File: config.mk
export PLATFORM = asap7
export DESIGN_NAME = fp_alu_issuer
export DESIGN_NICKNAME = d
export VERILOG_FILES = /design/src/rtl/fp_alu_issuer.sv
export SDC_FILE = /design/constraint.sdc
export NUM_CORES = 1
export LEC_CHECK = 0
export BUFFER_PORTS_ARGS = -buffer_cell BUFx2_ASAP7_75t_R
export CAP_MARGIN = 20
export CORE_MARGIN = 1
export CORE_UTILIZATION = 50
export CORNER = TC
export DETAILED_ROUTE_END_ITERATION = 6
export GPL_ROUTABILITY_DRIVEN = 1
export PLACE_DENSITY_LB_ADDON = 0.2
export SYNTH_ARGS = -nofsm -noshare
export SYNTH_HDL_FRONTEND = slang
export SYNTH_SLANG_ARGS = --single-unit
File: constraint.sdc
# times in ps, capacitances in fF
create_clock -name clk -period 705 [get_ports clk]
set_input_delay 176.25 -clock clk [delete_from_list [all_inputs] [get_ports clk]]
set_output_delay 176.25 -clock clk [all_outputs]
set_load 1 [all_outputs]
File: src/rtl/fp_alu_issuer.sv
// Issues commands to a fixed-latency pipelined FP ALU, tracks each one with a
// tag pipeline, and queues tagged results in a credit-protected result FIFO.
module fp_alu_issuer #(
  parameter int ALU_LATENCY = 2,
  parameter int FIFO_DEPTH  = 4,
  parameter int ID_W        = 4
) (
  input  logic            clk,
  input  logic            rst_n,
  input  logic            cmd_valid,
  output logic            cmd_ready,
  input  logic [1:0]      cmd_op,
  input  logic [31:0]     cmd_a,
  input  logic [31:0]     cmd_b,
  input  logic [ID_W-1:0] cmd_id,
  output logic [31:0]     alu_para1,
  output logic [31:0]     alu_para2,
  output logic [1:0]      alu_op,
  input  logic [31:0]     alu_out,
  input  logic            alu_zero,
  input  logic            alu_uo,
  output logic            res_valid,
  input  logic            res_ready,
  output logic [31:0]     res_data,
  output logic            res_zero,
  output logic            res_uo,
  output logic [ID_W-1:0] res_id,
  output logic            busy
);
  localparam int DATA_W = 32;
  localparam int STAGES = ALU_LATENCY + 1;
  localparam int PTR_W  = $clog2(FIFO_DEPTH);
  localparam int CNT_W  = PTR_W + 1;
  localparam int SUM_W  = $clog2(FIFO_DEPTH + STAGES + 1);

  typedef struct packed {
    logic [DATA_W-1:0] data;
    logic              zero;
    logic              uo;
    logic [ID_W-1:0]   id;
  } entry_t;

  logic [DATA_W-1:0] para1_q, para1_d;
  logic [DATA_W-1:0] para2_q, para2_d;
  logic [1:0]        op_q, op_d;
  logic [STAGES-1:0] vld_p_q, vld_p_d;
  logic [ID_W-1:0]   id_p_q [STAGES];
  logic [ID_W-1:0]   id_p_d [STAGES];
  entry_t            mem_q [FIFO_DEPTH];
  entry_t            mem_d [FIFO_DEPTH];
  logic [PTR_W-1:0]  wr_ptr_q, wr_ptr_d;
  logic [PTR_W-1:0]  rd_ptr_q, rd_ptr_d;
  logic [CNT_W-1:0]  count_q, count_d;
  logic [SUM_W-1:0]  inflight;
  logic [SUM_W-1:0]  outstanding;
  logic              issue;
  logic              push;
  logic              pop;
  entry_t            head;

  // Credit: every in-flight op already owns a FIFO slot, so a push can never find it full.
  always_comb begin
    inflight = '0;
    for (int i = 0; i < STAGES; i++) inflight = inflight + SUM_W'(vld_p_q[i]);
    outstanding = inflight + SUM_W'(count_q);
  end

  assign cmd_ready = rst_n && (outstanding < SUM_W'(FIFO_DEPTH));
  assign issue     = cmd_valid && cmd_ready;
  assign push      = vld_p_q[STAGES-1];
  assign pop       = res_valid && res_ready;

  always_comb begin
    para1_d = para1_q;
    para2_d = para2_q;
    op_d    = op_q;
    if (issue) begin
      para1_d = cmd_a;
      para2_d = cmd_b;
      op_d    = cmd_op;
    end
    // Tag stage 0 aligns with the ALU operand register; the last stage with alu_out.
    vld_p_d   = {vld_p_q[STAGES-2:0], issue};
    id_p_d[0] = cmd_id;
    for (int i = 1; i < STAGES; i++) id_p_d[i] = id_p_q[i-1];

    mem_d = mem_q;
    if (push) mem_d[wr_ptr_q] = {alu_out, alu_zero, alu_uo, id_p_q[STAGES-1]};
    wr_ptr_d = wr_ptr_q + PTR_W'(push);
    rd_ptr_d = rd_ptr_q + PTR_W'(pop);
    count_d  = count_q + CNT_W'(push) - CNT_W'(pop);
  end

  always_ff @(posedge clk) begin
    if (!rst_n) begin
      para1_q  <= '0;
      para2_q  <= '0;
      op_q     <= '0;
      vld_p_q  <= '0;
      wr_ptr_q <= '0;
      rd_ptr_q <= '0;
      count_q  <= '0;
    end else begin
      para1_q  <= para1_d;
      para2_q  <= para2_d;
      op_q     <= op_d;
      vld_p_q  <= vld_p_d;
      wr_ptr_q <= wr_ptr_d;
      rd_ptr_q <= rd_ptr_d;
      count_q  <= count_d;
    end
  end

  // Tags and FIFO storage are qualified by the valid bits and count, so they need no reset.
  always_ff @(posedge clk) begin
    id_p_q <= id_p_d;
    mem_q  <= mem_d;
  end

  assign head      = mem_q[rd_ptr_q];
  assign res_valid = (count_q != '0);
  assign res_data  = res_valid ? head.data : '0;
  assign res_zero  = res_valid ? head.zero : 1'b0;
  assign res_uo    = res_valid ? head.uo   : 1'b0;
  assign res_id    = res_valid ? head.id   : '0;
  assign busy      = (inflight != '0) || res_valid;

  assign alu_para1 = para1_q;
  assign alu_para2 = para2_q;
  assign alu_op    = op_q;
endmodule

File: asap7_excerpts/config.mk
# Some lines of asap7/config.mk
# A value set with ?= is a default, which the design's own settings replace.
export DONT_USE_CELLS          = *x1p*_ASAP7* *xp*_ASAP7*
export DONT_USE_CELLS          += SDF* ICG*
export PLACE_DENSITY ?= 0.60
export MIN_ROUTING_LAYER       ?= M2
export MIN_CLK_ROUTING_LAYER   ?= M4
export MAX_ROUTING_LAYER       ?= M7
File: asap7_excerpts/tech.lef
# Some lines of asap7/lef/asap7_tech_1x_201209.lef
LAYER M2
  TYPE ROUTING ;
  DIRECTION HORIZONTAL ;
  WIDTH 0.018 ;
  PITCH 0.045 0.036 ;
END M2
LAYER M3
  TYPE ROUTING ;
  DIRECTION VERTICAL ;
  PITCH 0.036 ;
  WIDTH 0.018 ;
END M3
LAYER M4
  TYPE ROUTING ;
  DIRECTION HORIZONTAL ;
  PITCH 0.048 ;
  WIDTH 0.024 ;
END M4
LAYER M5
  TYPE ROUTING ;
  DIRECTION VERTICAL ;
  PITCH 0.048 ;
  WIDTH 0.024 ;
END M5
LAYER M6
  TYPE ROUTING ;
  DIRECTION HORIZONTAL ;
  PITCH 0.064 ;
  WIDTH 0.032 ;
END M6
LAYER M7
  TYPE ROUTING ;
  DIRECTION VERTICAL ;
  PITCH 0.064 ;
  WIDTH 0.032 ;
  TYPE ROUTING ;
  DIRECTION VERTICAL ;
END M7
# Some lines of asap7/lef/asap7sc7p5t_28_R_1x_220121a.lef
SITE asap7sc7p5t
  CLASS CORE ;
  SIZE 0.054 BY 0.270 ;
END asap7sc7p5t
File: asap7_excerpts/setRC.tcl
# Some lines of asap7/setRC.tcl
# Resistance in kohm and capacitance in fF, per um of wire. Final timing uses extracted values instead.
set_layer_rc -layer M2 -resistance 4.62311E-02 -capacitance 1.84542E-01
set_layer_rc -layer M3 -resistance 3.63251E-02 -capacitance 1.53955E-01
set_layer_rc -layer M4 -resistance 2.03083E-02 -capacitance 1.89434E-01
set_layer_rc -layer M5 -resistance 1.93005E-02 -capacitance 1.71593E-01
set_layer_rc -layer M6 -resistance 1.18619E-02 -capacitance 1.76146E-01
set_layer_rc -layer M7 -resistance 1.25311E-02 -capacitance 1.47030E-01
set_wire_rc -signal -resistance 3.23151E-02 -capacitance 1.73323E-01
set_wire_rc -clock -resistance 5.13971E-02 -capacitance 1.44549E-01
File: asap7_excerpts/cells.lib
/* Parts of the Liberty data used for synthesis and timing (excerpt, values as in the source). It
   holds, for a selection of cell families, the type with the most instances after synthesis (run
   1). It also covers part of the worst setup path after layout (run 1). Some of that path's arcs
   have their delay table, in full. All files have the units and conditions of the first. Other
   cells, attributes and tables are omitted. */
/* asap7/lib/NLDM/asap7sc7p5t_INVBUF_RVT_TT_nldm_220122.lib.gz */
library (asap7sc7p5t_INVBUF_RVT_TT_nldm_211120) {
  delay_model : table_lookup;
  capacitive_load_unit (1,ff);
  leakage_power_unit : "1pW";
  time_unit : "1ps";
  voltage_unit : "1V";
  nom_temperature : 25;
  nom_voltage : 0.7;
  operating_conditions (PVT_0P7V_25C) {
    process : 1;
    temperature : 25;
    voltage : 0.7;
  }
  lu_table_template (delay_template_7x7_x1) {
    variable_1 : input_net_transition;
    variable_2 : total_output_net_capacitance;
  }
  cell (BUFx2_ASAP7_75t_R) {
    area : 0.0729;
    pin (Y) {
      direction : output;
      function : "A";
      max_capacitance : 92.16;
      timing () {
        related_pin : "A";
        timing_sense : positive_unate;
        timing_type : combinational;
        cell_fall (delay_template_7x7_x1) {
          index_1 ("5, 10, 20, 40, 80, 160, 320");
          index_2 ("1.44, 2.88, 5.76, 11.52, 23.04, 46.08, 92.16");
          values ( \
            "18.469, 21.5177, 26.7805, 36.4587, 55.2937, 92.8053, 167.651", \
            "20.1543, 23.2247, 28.4881, 38.1668, 57.0363, 94.5265, 169.396", \
            "23.8343, 26.8191, 32.0155, 41.7962, 60.6564, 98.2173, 173.081", \
            "30.2713, 33.4216, 38.7057, 48.4234, 67.1997, 104.667, 179.54", \
            "39.1506, 42.5447, 48.1008, 57.9234, 76.8625, 114.324, 189.127", \
            "51.4428, 55.2048, 61.1634, 71.2342, 90.1515, 127.804, 202.553", \
            "67.8243, 72.1925, 78.8022, 89.4095, 108.375, 145.638, 220.33" \
          );
        }
      }
    }
    pin (A) {
      direction : input;
      capacitance : 0.534279;
    }
  }
  cell (INVx1_ASAP7_75t_R) {
    area : 0.04374;
    leakage_power () {
      value : 51.1588;
    }
    pin (Y) {
      direction : output;
      function : "!A";
      max_capacitance : 46.08;
    }
    pin (A) {
      direction : input;
      capacitance : 0.619928;
    }
  }
}
/* asap7/lib/NLDM/asap7sc7p5t_OA_RVT_TT_nldm_211120.lib.gz */
library (asap7sc7p5t_OA_RVT_TT_nldm_211120) {
  lu_table_template (delay_template_7x7_x1) {
    variable_1 : input_net_transition;
    variable_2 : total_output_net_capacitance;
  }
  cell (OA211x2_ASAP7_75t_R) {
    area : 0.11664;
    leakage_power () {
      value : 158.446;
    }
    pin (Y) {
      direction : output;
      function : "(A1 * B * C) + (A2 * B * C)";
      max_capacitance : 92.16;
      timing () {
        related_pin : "A2";
        timing_sense : positive_unate;
        timing_type : combinational;
        cell_fall (delay_template_7x7_x1) {
          index_1 ("5, 10, 20, 40, 80, 160, 320");
          index_2 ("1.44, 2.88, 5.76, 11.52, 23.04, 46.08, 92.16");
          values ( \
            "31.5578, 35.5282, 41.8861, 52.5695, 72.0952, 109.872, 184.95", \
            "32.887, 36.8456, 43.1907, 53.945, 73.4635, 111.245, 186.321", \
            "35.7935, 39.7477, 46.1009, 56.8596, 76.3913, 114.163, 189.254", \
            "42.454, 46.3592, 52.7151, 63.1819, 82.8913, 120.75, 195.743", \
            "53.2941, 57.3994, 63.9327, 74.7721, 94.315, 132.015, 206.982", \
            "68.507, 72.948, 79.8174, 90.9587, 110.754, 148.618, 223.711", \
            "90.3945, 95.163, 102.684, 114.278, 134.36, 172.45, 247.637" \
          );
        }
      }
    }
    pin (A1) {
      direction : input;
      capacitance : 0.488092;
    }
    pin (A2) {
      direction : input;
      capacitance : 0.516908;
    }
    pin (B) {
      direction : input;
      capacitance : 0.393812;
    }
    pin (C) {
      direction : input;
      capacitance : 0.404454;
    }
  }
}
/* asap7/lib/NLDM/asap7sc7p5t_SEQ_RVT_TT_nldm_220123.lib */
library (asap7sc7p5t_SEQ_RVT_TT_nldm_220123) {
  cell (DFFHQNx1_ASAP7_75t_R) {
    area : 0.2916;
    leakage_power () {
      value : 229.737;
    }
    pin (QN) {
      direction : output;
      function : "IQN";
      max_capacitance : 46.08;
    }
    pin (CLK) {
      direction : input;
      capacitance : 0.474736;
    }
    pin (D) {
      direction : input;
      capacitance : 0.558822;
    }
    ff (IQN,IQNN) {
      clocked_on : "CLK";
      next_state : "!D";
    }
  }
}
### Cells and area after synthesis (run 1), for the excerpt's cell types

Instances and area:

| cell type | number | area (sq um) |
|---|---|---|
| DFFHQNx1 | 240 | 69.984 |
| INVx1 | 169 | 7.392 |
| OA211x2 | 142 | 16.563 |
| BUFx2 | 89 | 6.488 |
| types not in the excerpt (20) | 532 | 49.616 |
| total | 1,172 | 150.043 |

### Slew, load and delay along the final worst setup path (run 1)

Extracted parasitics: loads include the wires, and delays are computed at the effective capacitance, not at the whole load.

| start of the path | value |
|---|---|
| kind | reg-to-output |
| launch clock arrival | 97.7 ps |

Arcs:

| cell type | timing arc | transitions | wire delay to the input (ps) | input transition (ps) | load capacitance (fF) | cell delay (ps) |
|---|---|---|---|---|---|---|
| DFFHQNx3 | CLK to QN | rise to fall | 0.0 | 15.6 | 55.51 | 143.6 |
| BUFx10 | A to Y | fall to fall | 8.9 | 165.6 | 49.78 | 71.3 |
| OA211x2 | A2 to Y | fall to fall | 18.4 | 77.1 | 0.82 | 50.7 |
| OA21x2 | A1 to Y | fall to fall | 0.1 | 19.2 | 0.81 | 25.9 |
| BUFx2 | A to Y | fall to fall | 0.1 | 11.0 | 1.27 | 20.1 |

| at the end point | value |
|---|---|
| arrival | 436.8 ps |
| data required time | 528.8 ps |
| slack | 91.9 ps |

==> results of run 1 <==
[state kept, by name (all words and copies together) (netlist names)]
register	count
vld_p_q	3
alu_para2	32
wr_ptr_q	2
alu_para1	32
id_p_q	4
count_q	3
rd_ptr_q	2
id_p_d	8
alu_op	2
mem_q	152
[stage by stage]
step           area, sq um  power [W]
6_report               170    0.00127
5_1_grt                170    0.00131
4_1_cts                170    0.00128
3_5_place_dp           163   0.000962
3_3_place_gp           163   0.000960
2_1_floorplan          150   0.000872
[cell usage in the layout (no fill, tap or decap), types with 3 or more instances in the layout]
| cell type | netlist | routed |
|---|---|---|
| DFFHQNx1 | 240 | 239 |
| BUFx4 | 0 | 3 |
| AND3x1 | 8 | 8 |
| NOR2x1 | 105 | 105 |
| NOR3x1 | 3 | 3 |
| AND2x2 | 41 | 41 |
| NAND2x1 | 92 | 92 |
| BUFx10 | 0 | 4 |
| OA211x2 | 142 | 142 |
| INVx1 | 169 | 168 |
| BUFx6f | 3 | 4 |
| OR4x1 | 66 | 66 |
| AO21x1 | 137 | 137 |
| BUFx8 | 0 | 26 |
| BUFx2 | 89 | 224 |
| BUFx4f | 3 | 7 |
| OA21x2 | 55 | 55 |
| BUFx3 | 4 | 9 |
[cell type report]
| type | instances | area share (%) |
|---|---|---|
| Inverter | 169 | 4.35 |
| Tap cell | 126 | 2.16 |
| Clock buffer | 49 | 4.12 |
| Timing Repair Buffer | 228 | 10.1 |
| Multi-Input combinational cell | 664 | 38.2 |
| Sequential cell | 240 | 41.1 |
[report_power, final]
| part | total, W | internal, W | switching (W) | leakage [nW] |
|---|---|---|---|---|
| Combinational | 0.000398 | 0.000223 | 0.000175 | 95.4 |
| Clock | 0.000320 | 0.000181 | 0.000139 | 9.12 |
| Sequential | 0.000549 | 0.000501 | 0.0000473 | 53.8 |
| Total | 0.00127 | 0.000906 | 0.000361 | 158 |
[layer usage]
layer / up-vias / part of all wire, % / track usage, %
M7: - / 0 / 0
M6: 0 / 0 / 0
M5: 0 / 5.6 / 3.29
M4: 148 / 12 / 4.57
M3: 551 / 44 / 17.5
M2: 5482 / 39 / 21.6
M1: 4211 / - / -
[cell usage after synthesis (all sizes together), types with 2 or more instances]
master / count
FA: 2
NAND2: 92
NOR2: 105
AND2: 41
DFFHQN: 240
XNOR2: 2
OR4: 66
OA21: 55
AOI21: 2
OR3: 2
AND3: 8
OA211: 142
BUF: 99
OAI21: 2
NOR3: 3
XOR2: 2
INV: 169
AO21: 137
[kinds of logic after synthesis]
logic type | share of synthesized area [%]
buffers and inverters | 10.0
DFF | 46.6
AOI/OAI and AO/OA | 23.2
adders and majority gates | 0.272
xor gates and xnor gates | 0.428
and+or+nand+nor | 19.5
[worst reg2reg max path, stage delays in order, from the launching register on]
cell and delay [ps]:
DFFHQNx1 70, INVx1 46, FAx1 75, AOI211x1 28, NOR3x1 25, BUFx3 69, NOR3x1 81, BUFx3 52
OA211x2 57
[worst max path at each step]
stage,endpoint,cells after the start,slack (ps)
3_5_place_dp,res_data[3],5,204
3_3_place_gp,res_data[5],5,204
6_report,res_data[4],4,92
4_1_cts,res_data[5],5,98
5_1_grt,res_data[4],5,74
2_1_floorplan,cmd_ready,7,219
==> flow_summary_export.csv, run 1 <==
group,metric,value,unit
synth,synth_top_cell_by_area,"DFFHQNx1",
synth,synth_area_leaders,"DFFHQNx1 (47%), OA211x2 (11%), AO21x1 (8.0%)",
synth,synth-seq-cells,240,
timing,final.setup.tns,0,ps
timing,worst_pin_slew,251,ps
synth,synth_ff_type,"DFFHQNx1",
finish,multiInputGateArea,65.0,sq um
timing,setup_ws,91.9,ps
grt,grt_overflow_total,0,
timing,rsz0062_at_grt,"false",
timing,finalCriticalPeriod,613,ps
clock_network,htreeDepth,1,
critical_path,worstSetupEndpointType,"output pin",
placement,dp_cells,1427,
critical_path,cpPeakStageDelay,144,ps
critical_path,crit_start,"rd_ptr_q[0]",
detailed_routing,wire_per_inst,2.03,um
critical_path,path_cells,"BUFx10 -> OA211x2 -> OA21x2 -> BUFx2",
finish,n_antenna_cell,0,
detailed_routing,routed-wl-m4,358,um
critical_path,r2r_end,"alu_para1[25]",
critical_path,rr_startpoint,"vld_p_q[2]",
synth,synth_nets,1282,
detailed_routing,ant_nets,0,
power_and_ir_drop,ir_worst_vdd,2.48,mV
finish,fillers,1654,
clock_network,cts_tree,"built",
synth,yosysUniqueCellTypes,24,
detailed_routing,drc_errors,0,
placement,dp.final_hpwl,1870,um
detailed_routing,num_vias,10400,
critical_path,arrival,437,ps
clock_network,cts-root-buf,"BUFx4",
timing,fin_skew,7.20,ps
detailed_routing,m3_wirelength,1300,um
critical_path,timing.critical_path.buf_inv,2,
hold_path,min_path_cells,1,
grt,grt_pass1_vias,9688,
critical_path,critPathKind,"reg2out",
clock_network,cts_resized,0,
power_and_ir_drop,p_leak,158,nW
timing,whs,38.9,ps
placement,portBuffers,214,
floorplanning,die_y,19.3,um
placement,gp_congestion,0.556,
hold_path,min-delay-start,"id_p_d[0]",
finish,fin_util,57.9,%
synth,synth_area,150,sq um
synth,ys_seq_area_share,46.6,%
grt,grt_pass1_wl,4680,um
timing,setup_viol,0,
run,drv_cap,0,
timing,max-slew-margin-rel,21.5,%
clock_network,clockBufferDepth,3,
clock_network,numClockSinks,240,
detailed_routing,wirelength,3000,um
synth,synth_cells,1172,
timing,hold_violations,0,
synth,yosys_warnings,1,
finish,final_cells,1476,
floorplanning,rows,63,
critical_path,cp_slowest_cell,"DFFHQNx3",
detailed_routing,avgViaCountPerCell,7.04,
clock_network,cts_setup_buffers,0,
critical_path,ff2ff_path_depth,8,
grt,grt_max_degree,76,
placement,place_ws,204,ps
timing,timing_max_transition_violations_final,0,
critical_path,startpoint_type,"flip-flop",
clock_network,cts_buffers,29,
critical_path,rrSetupSlack,195,ps
timing,fmax,1630,MHz
hold_path,hold_path.class,"reg2reg",
synth,async_flop_share,0,%
synth,synth_top_area_share,46.6,%
power_and_ir_drop,power.density,7440,mW/mm^2
finish,drive_gt1_share,38.6,%
floorplanning,initial_core_util,51.0,%
clock_network,clk_latency,99,ps
grt,grt_usage,9.53,%
critical_path,crit_required,529,ps
detailed_routing,drt_pass1_iterations,4,
clock_network,hold_buffers,0,
finish,seqCellArea,70.0,sq um
finish,syn_to_final_growth,13.5,%
outcome,status,"completed",
detailed_routing,drtIter0Drc,342,
synth,postSynthAreaPerCell,0.128,sq um
timing,fin_crit_sh,87.0,%
finish,finalNetCount,1442,
floorplanning,ios,215,
detailed_routing,wl_m2,1160,um
hold_path,hold_end,"id_p_q[0]",
critical_path,crit_fanout,63,
critical_path,critical-path-top-delay-family,"flip-flops",
floorplanning,core-area,294,sq um
floorplanning,dieArea,373,sq um
floorplanning,die_width,19.3,um
clock_network,clk_pin_slew,16,ps
Power figures use the tool's default switching activity.
==> inputs of run 2 (changes only) <==
--- a/config.mk
+++ b/config.mk
@@ -5,6 +5,7 @@
 export SDC_FILE = /design/constraint.sdc
 export NUM_CORES = 1
 export LEC_CHECK = 0
+export ABC_AREA = 1
 export BUFFER_PORTS_ARGS = -buffer_cell BUFx2_ASAP7_75t_R
 export CAP_MARGIN = 20
 export CORE_MARGIN = 1
==> run 2 against run 1 <==
  * Combinational power grew 16%
  * Critical path type unchanged
  * Clock power increased by 6.2%
  * Largest power group unchanged
  * First-iteration DRC count decreased by 40%
  * Via count down 0.11%
  * Setup slack improved by 19 ps
==> flow_summary_export.csv, run 2 <==
group,metric,value,unit
synth,yosysUniqueCellTypes,20,
power_and_ir_drop,finalPower,0.00133,W
floorplanning,core-area,320,sq um
timing,hold_violations,0,
synth,synth_nets,1338,
grt,grt_usage,9.08,%
floorplanning,dieArea,402,sq um
power_and_ir_drop,p_leak,157,nW
hold_path,hold_end,"id_p_q[0]",
finish,largest_reg_flops,152,
timing,worst_pin_slew,281,ps
synth,postSynthAreaPerCell,0.133,sq um
synth,synth_compound_area_share,34.4,%
power_and_ir_drop,ir_worst_vdd,2.69,mV
finish,n_antenna_cell,0,
detailed_routing,wire_per_inst,1.97,um
timing,final.setup.tns,0,ps
timing,fmax,1680,MHz
critical_path,rrSetupSlack,247,ps
grt,grt_pass1_wl,4850,um
hold_path,min_path_cells,1,
finish,fillers,1751,
synth,synth_comb_area_leader,"compound AO/OA/AOI/OAI gates",
detailed_routing,avgViaCountPerCell,6.73,
detailed_routing,drt_pass1_iterations,3,
timing,fin_skew,8.00,ps
clock_network,cts_tree,"built",
synth,async_flop_share,0,%
synth,synth_most_common_cell,"AO21x1",
detailed_routing,drtIter0Drc,206,
outcome,status,"completed",
critical_path,arrival,418,ps
detailed_routing,wirelength,3040,um
clock_network,cts_setup_buffers,0,
clock_network,clk_pin_slew,15,ps
critical_path,worstSetupEndpointType,"output pin",
detailed_routing,num_vias,10400,
timing,finalCriticalPeriod,594,ps
timing,rsz0062_at_grt,"false",
synth,synthAdderAreaFrac,0.251,%
timing,max-slew-margin-rel,12.3,%
placement,dp.final_hpwl,1930,um
synth,synth-seq-cells,240,
detailed_routing,ant_nets,0,
floorplanning,rows,66,
clock_network,numClockSinks,240,
grt,grt_overflow_total,0,
timing,timing_max_transition_violations_final,0,
clock_network,cts-root-buf,"BUFx4",
critical_path,crit_required,529,ps
synth,synth_top_cell_by_area,"DFFHQNx1",
synth,synth_ff_type,"DFFHQNx1",
timing,fin_crit_sh,84.3,%
synth,synth_top_area_share,43.0,%
finish,finalNetCount,1502,
synth,synth_cells,1228,
synth,yosys_warnings,1,
critical_path,r2r_end,"alu_para2[3]",
timing,whs,37.7,ps
finish,regMostFlops,"mem_q",
placement,gp_congestion,0.547,
clock_network,htreeDepth,1,
run,drv_cap,0,
clock_network,clockBufferDepth,3,
critical_path,ff2ff_path_depth,8,
critical_path,critPathKind,"reg2out",
synth,synth_simple_gate_area_share,12.9,%
finish,final_common_cell,"AO21x1",
finish,drive_gt1_share,28.2,%
floorplanning,ios,215,
clock_network,cts_buffers,30,
floorplanning,die_width,20.1,um
synth,synth_xor_area_share,0.295,%
placement,portBuffers,214,
synth,synth_common_cells,"AO21x1 (268), DFFHQNx1 (240), NOR2x1 (186)",
power_and_ir_drop,power.density,7260,mW/mm^2
floorplanning,initial_core_util,50.8,%
detailed_routing,drc_errors,0,
grt,grt_pass1_vias,9869,
placement,dp_cells,1492,
floorplanning,die_y,20.1,um
clock_network,clk_latency,102,ps
clock_network,hold_buffers,0,
critical_path,startpoint_type,"flip-flop",
finish,final_cell_mix,"AO21x1 (268), DFFHQNx1 (239), BUFx2 (225)",
critical_path,crit_fanout,52,
hold_path,min-delay-start,"id_p_d[0]",
timing,setup_viol,0,
synth,ys_seq_area_share,43.0,%
synth,synth_area_leaders,"DFFHQNx1 (43%), AO21x1 (14%), NOR2x1 (10%)",
clock_network,cts_resized,0,
hold_path,hold_path.class,"reg2reg",
finish,final_cells,1542,
grt,grt_max_degree,100,
critical_path,rr_startpoint,"vld_p_q[2]",
finish,syn_to_final_growth,12.7,%
synth,synth_area,163,sq um
==> run 2: changes by cell type in the layout (fill, tap and decap cells not counted), moves of 40 or more <==
| cell | before | now |
|---|---|---|
| OA211x2 | 142 | 0 |
| AO21x1 | 137 | 268 |
| AOI21x1 | 2 | 108 |
| NOR2x1 | 105 | 186 |
| AO31x2 | 0 | 66 |
| OR4x1 | 66 | 0 |
| NAND2x1 | 92 | 40 |
| AND2x2 | 41 | 1 |
==> run 2: worst max path at each step <==
stage	from	endpoint	cells past startpoint
floorplan	vld_p_q[2]	cmd_ready	7
global placement	rd_ptr_q[0]	res_id[2]	6
detailed placement	rd_ptr_q[0]	res_id[2]	6
CTS	rd_ptr_q[0]	res_id[2]	6
global route	rd_ptr_q[0]	res_id[2]	6
finish	rd_ptr_q[0]	res_id[2]	6
==> run 2: cell type report <==
type | count | area (sq um) | area share (%)
clock buffer | 50 | 7.57 | 4.12
inverter | 157 | 6.91 | 3.76
timing repair buffer | 232 | 17.4 | 9.47
sequential | 240 | 70.0 | 38.1
tap | 132 | 3.85 | 2.10
multi-input combinational | 731 | 77.9 | 42.4
==> run 2: cells by family (layout without fill, tap and decap cells) <==
family,count (synthesis),after routing
AND/OR/NAND/NOR,240,240
AO/OA/AOI/OAI,486,486
flip-flops,240,240
XOR/XNOR,3,3
buffers and inverters,257,439
adder cells (fa/ha/maj),2,2
==> run 2: routing by layer <==
| layer | up-vias | routed length (um) | GRT usage, % |
|---|---|---|---|
| M1 | 4332 | - | - |
| M2 | 5405 | 1190 | 20.5 |
| M3 | 496 | 1350 | 16.9 |
| M4 | 148 | 370 | 4.77 |
| M5 | 0 | 130 | 2.55 |
| M6 | 0 | 0 | 0 |
| M7 | - | 0 | 0 |
==> run 2: worst max-delay path: stages, from the launching register on <==
cell and delay [ps]:
DFFHQNx2 62, INVx2 85, BUFx3 66, AO21x1 26, AO21x1 17, AOI21x1 12, BUFx2 30
==> run 2: report_power, final <==
group	leakage (nW)	switching, W	internal (W)	total (W)
Combinational	93.4	0.000249	0.000214	0.000463
Sequential	53.5	0.0000318	0.000499	0.000531
Clock	10.0	0.000140	0.000200	0.000340
Total	157	0.000420	0.000913	0.00133
==> run 2: metrics by stage <==
| stage | instance area [sq um] | setup WS (ps) | utilization, % |
|---|---|---|---|
| CTS | 184 | 113 | 57.3 |
| global route | 184 | 91.6 | 57.3 |
| detailed placement | 176 | 225 | 54.9 |
| global placement | 176 | 227 | 54.9 |
| floorplan | 163 | 246 | - |
| finish | 184 | 111 | 57.3 |
==> inputs of run 3 (changes only) <==
==> constraint.sdc (replaced) <==
# times in ps, capacitances in fF
create_clock -name clk -period 560 [get_ports clk]
set_input_delay 140 -clock clk [delete_from_list [all_inputs] [get_ports clk]]
set_output_delay 140 -clock clk [all_outputs]
set_load 1 [all_outputs]
==> run 3 against run 2 <==
  * Power up 24%
  * Design area down 0.11%
  * Die area unchanged
  * Largest power group unchanged
==> flow_summary_export.csv, run 3 (synthesis results as in run 2) <==
group,metric,value,unit
run,drv_cap,0,
finish,n_antenna_cell,0,
critical_path,path_cells,"INVx2 -> FAx1 -> NOR2x1 -> AOI21x1 -> OAI21x1 -> AOI21x1 -> BUFx2",
power_and_ir_drop,p_sw_share,32.0,%
finish,drive_gt1_share,28.2,%
detailed_routing,drtIter0Drc,210,
detailed_routing,drt_pass1_iterations,2,
finish,largest_reg_flops,152,
placement,portBuffers,214,
detailed_routing,wirelength,3040,um
finish,multiInputGateArea,77.9,sq um
clock_network,cts-root-buf,"BUFx4",
critical_path,timing.critical_path.buf_inv,2,
power_and_ir_drop,p_leak,157,nW
power_and_ir_drop,p_switching,0.000529,W
critical_path,r2r_end,"alu_para1[11]",
hold_path,min_path_cells,1,
timing,fmax,1910,MHz
clock_network,hold_buffers,0,
critical_path,cpPeakStageDelay,77,ps
grt,grt_usage,9.06,%
floorplanning,die_width,20.1,um
clock_network,clk_latency,103,ps
clock_network,numClockSinks,240,
timing,timing_max_transition_violations_final,0,
critical_path,crit_fanout,7,
detailed_routing,avgViaCountPerCell,6.79,
finish,fillers,1713,
floorplanning,core-area,320,sq um
critical_path,critical-path-top-delay-family,"adder cells",
grt,grt_pass1_wl,4860,um
floorplanning,die_y,20.1,um
clock_network,cts_setup_buffers,0,
hold_path,min-delay-start,"id_p_d[0]",
critical_path,critPathKind,"reg2out",
hold_path,hold_path.class,"reg2reg",
clock_network,cts_resized,0,
critical_path,ff2ff_path_depth,8,
finish,final_common_cell,"AO21x1",
finish,regMostFlops,"mem_q",
timing,fin_crit_sh,93.6,%
detailed_routing,wire_per_inst,1.97,um
critical_path,crit_required,420,ps
floorplanning,rows,66,
finish,syn_to_final_growth,12.6,%
clock_network,clockBufferDepth,3,
critical_path,arrival,384,ps
timing,whs,36.2,ps
critical_path,startpoint_type,"flip-flop",
critical_path,cp_slowest_cell,"FAx1",
timing,worst_pin_slew,204,ps
floorplanning,dieArea,402,sq um
clock_network,cts_tree,"built",
timing,max-slew-margin-rel,36.3,%
clock_network,clk_pin_slew,15,ps
timing,setup_viol,0,
critical_path,critPathMostFrequentCell,"AOI21x1",
timing,hold_violations,0,
floorplanning,ios,215,
critical_path,rrSetupSlack,140,ps
critical_path,rr_startpoint,"vld_p_q[2]",
finish,final_cell_mix,"AO21x1 (268), DFFHQNx1 (239), BUFx2 (224)",
detailed_routing,drc_errors,0,
power_and_ir_drop,ir_worst_vdd,2.90,mV
power_and_ir_drop,p_comb_share,35.3,%
finish,seqCellArea,70.0,sq um
timing,finalCriticalPeriod,524,ps
power_and_ir_drop,clockPowerShare,24.3,%
power_and_ir_drop,internal_power,0.00112,W
finish,finalNetCount,1500,
clock_network,cts_buffers,29,
grt,grt_overflow_total,0,
clock_network,htreeDepth,1,
power_and_ir_drop,power.density,9010,mW/mm^2
power_and_ir_drop,seqPwrFrac,40.4,%
timing,fin_skew,8.48,ps
detailed_routing,num_vias,10500,
critical_path,worstSetupEndpointType,"output pin",
detailed_routing,ant_nets,0,
critical_path,critical_path_cell_count,7,
floorplanning,initial_core_util,50.8,%
outcome,status,"completed",
grt,grt_pass1_vias,9920,
grt,grt_max_degree,78,
placement,dp.final_hpwl,1930,um
placement,gp_congestion,0.548,
timing,final.setup.tns,0,ps
timing,rsz0062_at_grt,"false",
hold_path,hold_end,"id_p_q[0]",
==> run 3: cell count changes in the layout (fill, tap and decap cells not counted), sizes merged <==
cell	previous run	this run
BUF	282	280
INV	157	158
==> run 3: how the worst max path moves through the flow <==
stage / from / end / slack, ps
floorplan: vld_p_q[2] / cmd_ready / 137
global placement: vld_p_q[2] / cmd_ready / 144
detailed placement: vld_p_q[2] / cmd_ready / 139
CTS: vld_p_q[2] / cmd_ready / 30
global route: vld_p_q[2] / cmd_ready / 17
finish: vld_p_q[2] / cmd_ready / 36
==> run 3: area by class of cell <==
type                       instances  area share, %
clock buffer                      49           3.80
clock inverter                     1         0.0397
inverter                         157           3.77
multi-input combinational        731           42.5
sequential                       240           38.2
tap                              132           2.10
timing repair buffer             231           9.66
==> run 3: layer usage <==
metal	routed length (um)	part of all wire, %	vias to the layer above	GRT usage [%]
M7	0	0	-	0
M6	0	0	0	0
M5	139	4.6	0	2.72
M4	348	11	146	4.13
M3	1340	44	501	17.0
M2	1210	40	5489	20.7
M1	-	-	4329	-
==> run 3: power groups by stage <==
stage,clock network (W),registers (W),logic [W]
floorplan,0,0.000681,0.000481
global placement,0,0.000685,0.000588
detailed placement,0,0.000685,0.000590
CTS,0.000408,0.000668,0.000592
global route,0.000423,0.000671,0.000618
finish,0.000402,0.000668,0.000583
==> run 3: stage by stage <==
step	power [W]	util (%)	instances	area (sq um)	setup slack, ps
after floorplan	0.00116	-	1228	163	137
after global placement	0.00127	55.0	1491	176	144
after detailed placement	0.00127	55.0	1491	176	139
after CTS	0.00167	57.2	1541	183	30.5
after global routing	0.00171	57.2	1541	183	17.4
final	0.00165	57.2	1541	183	35.8
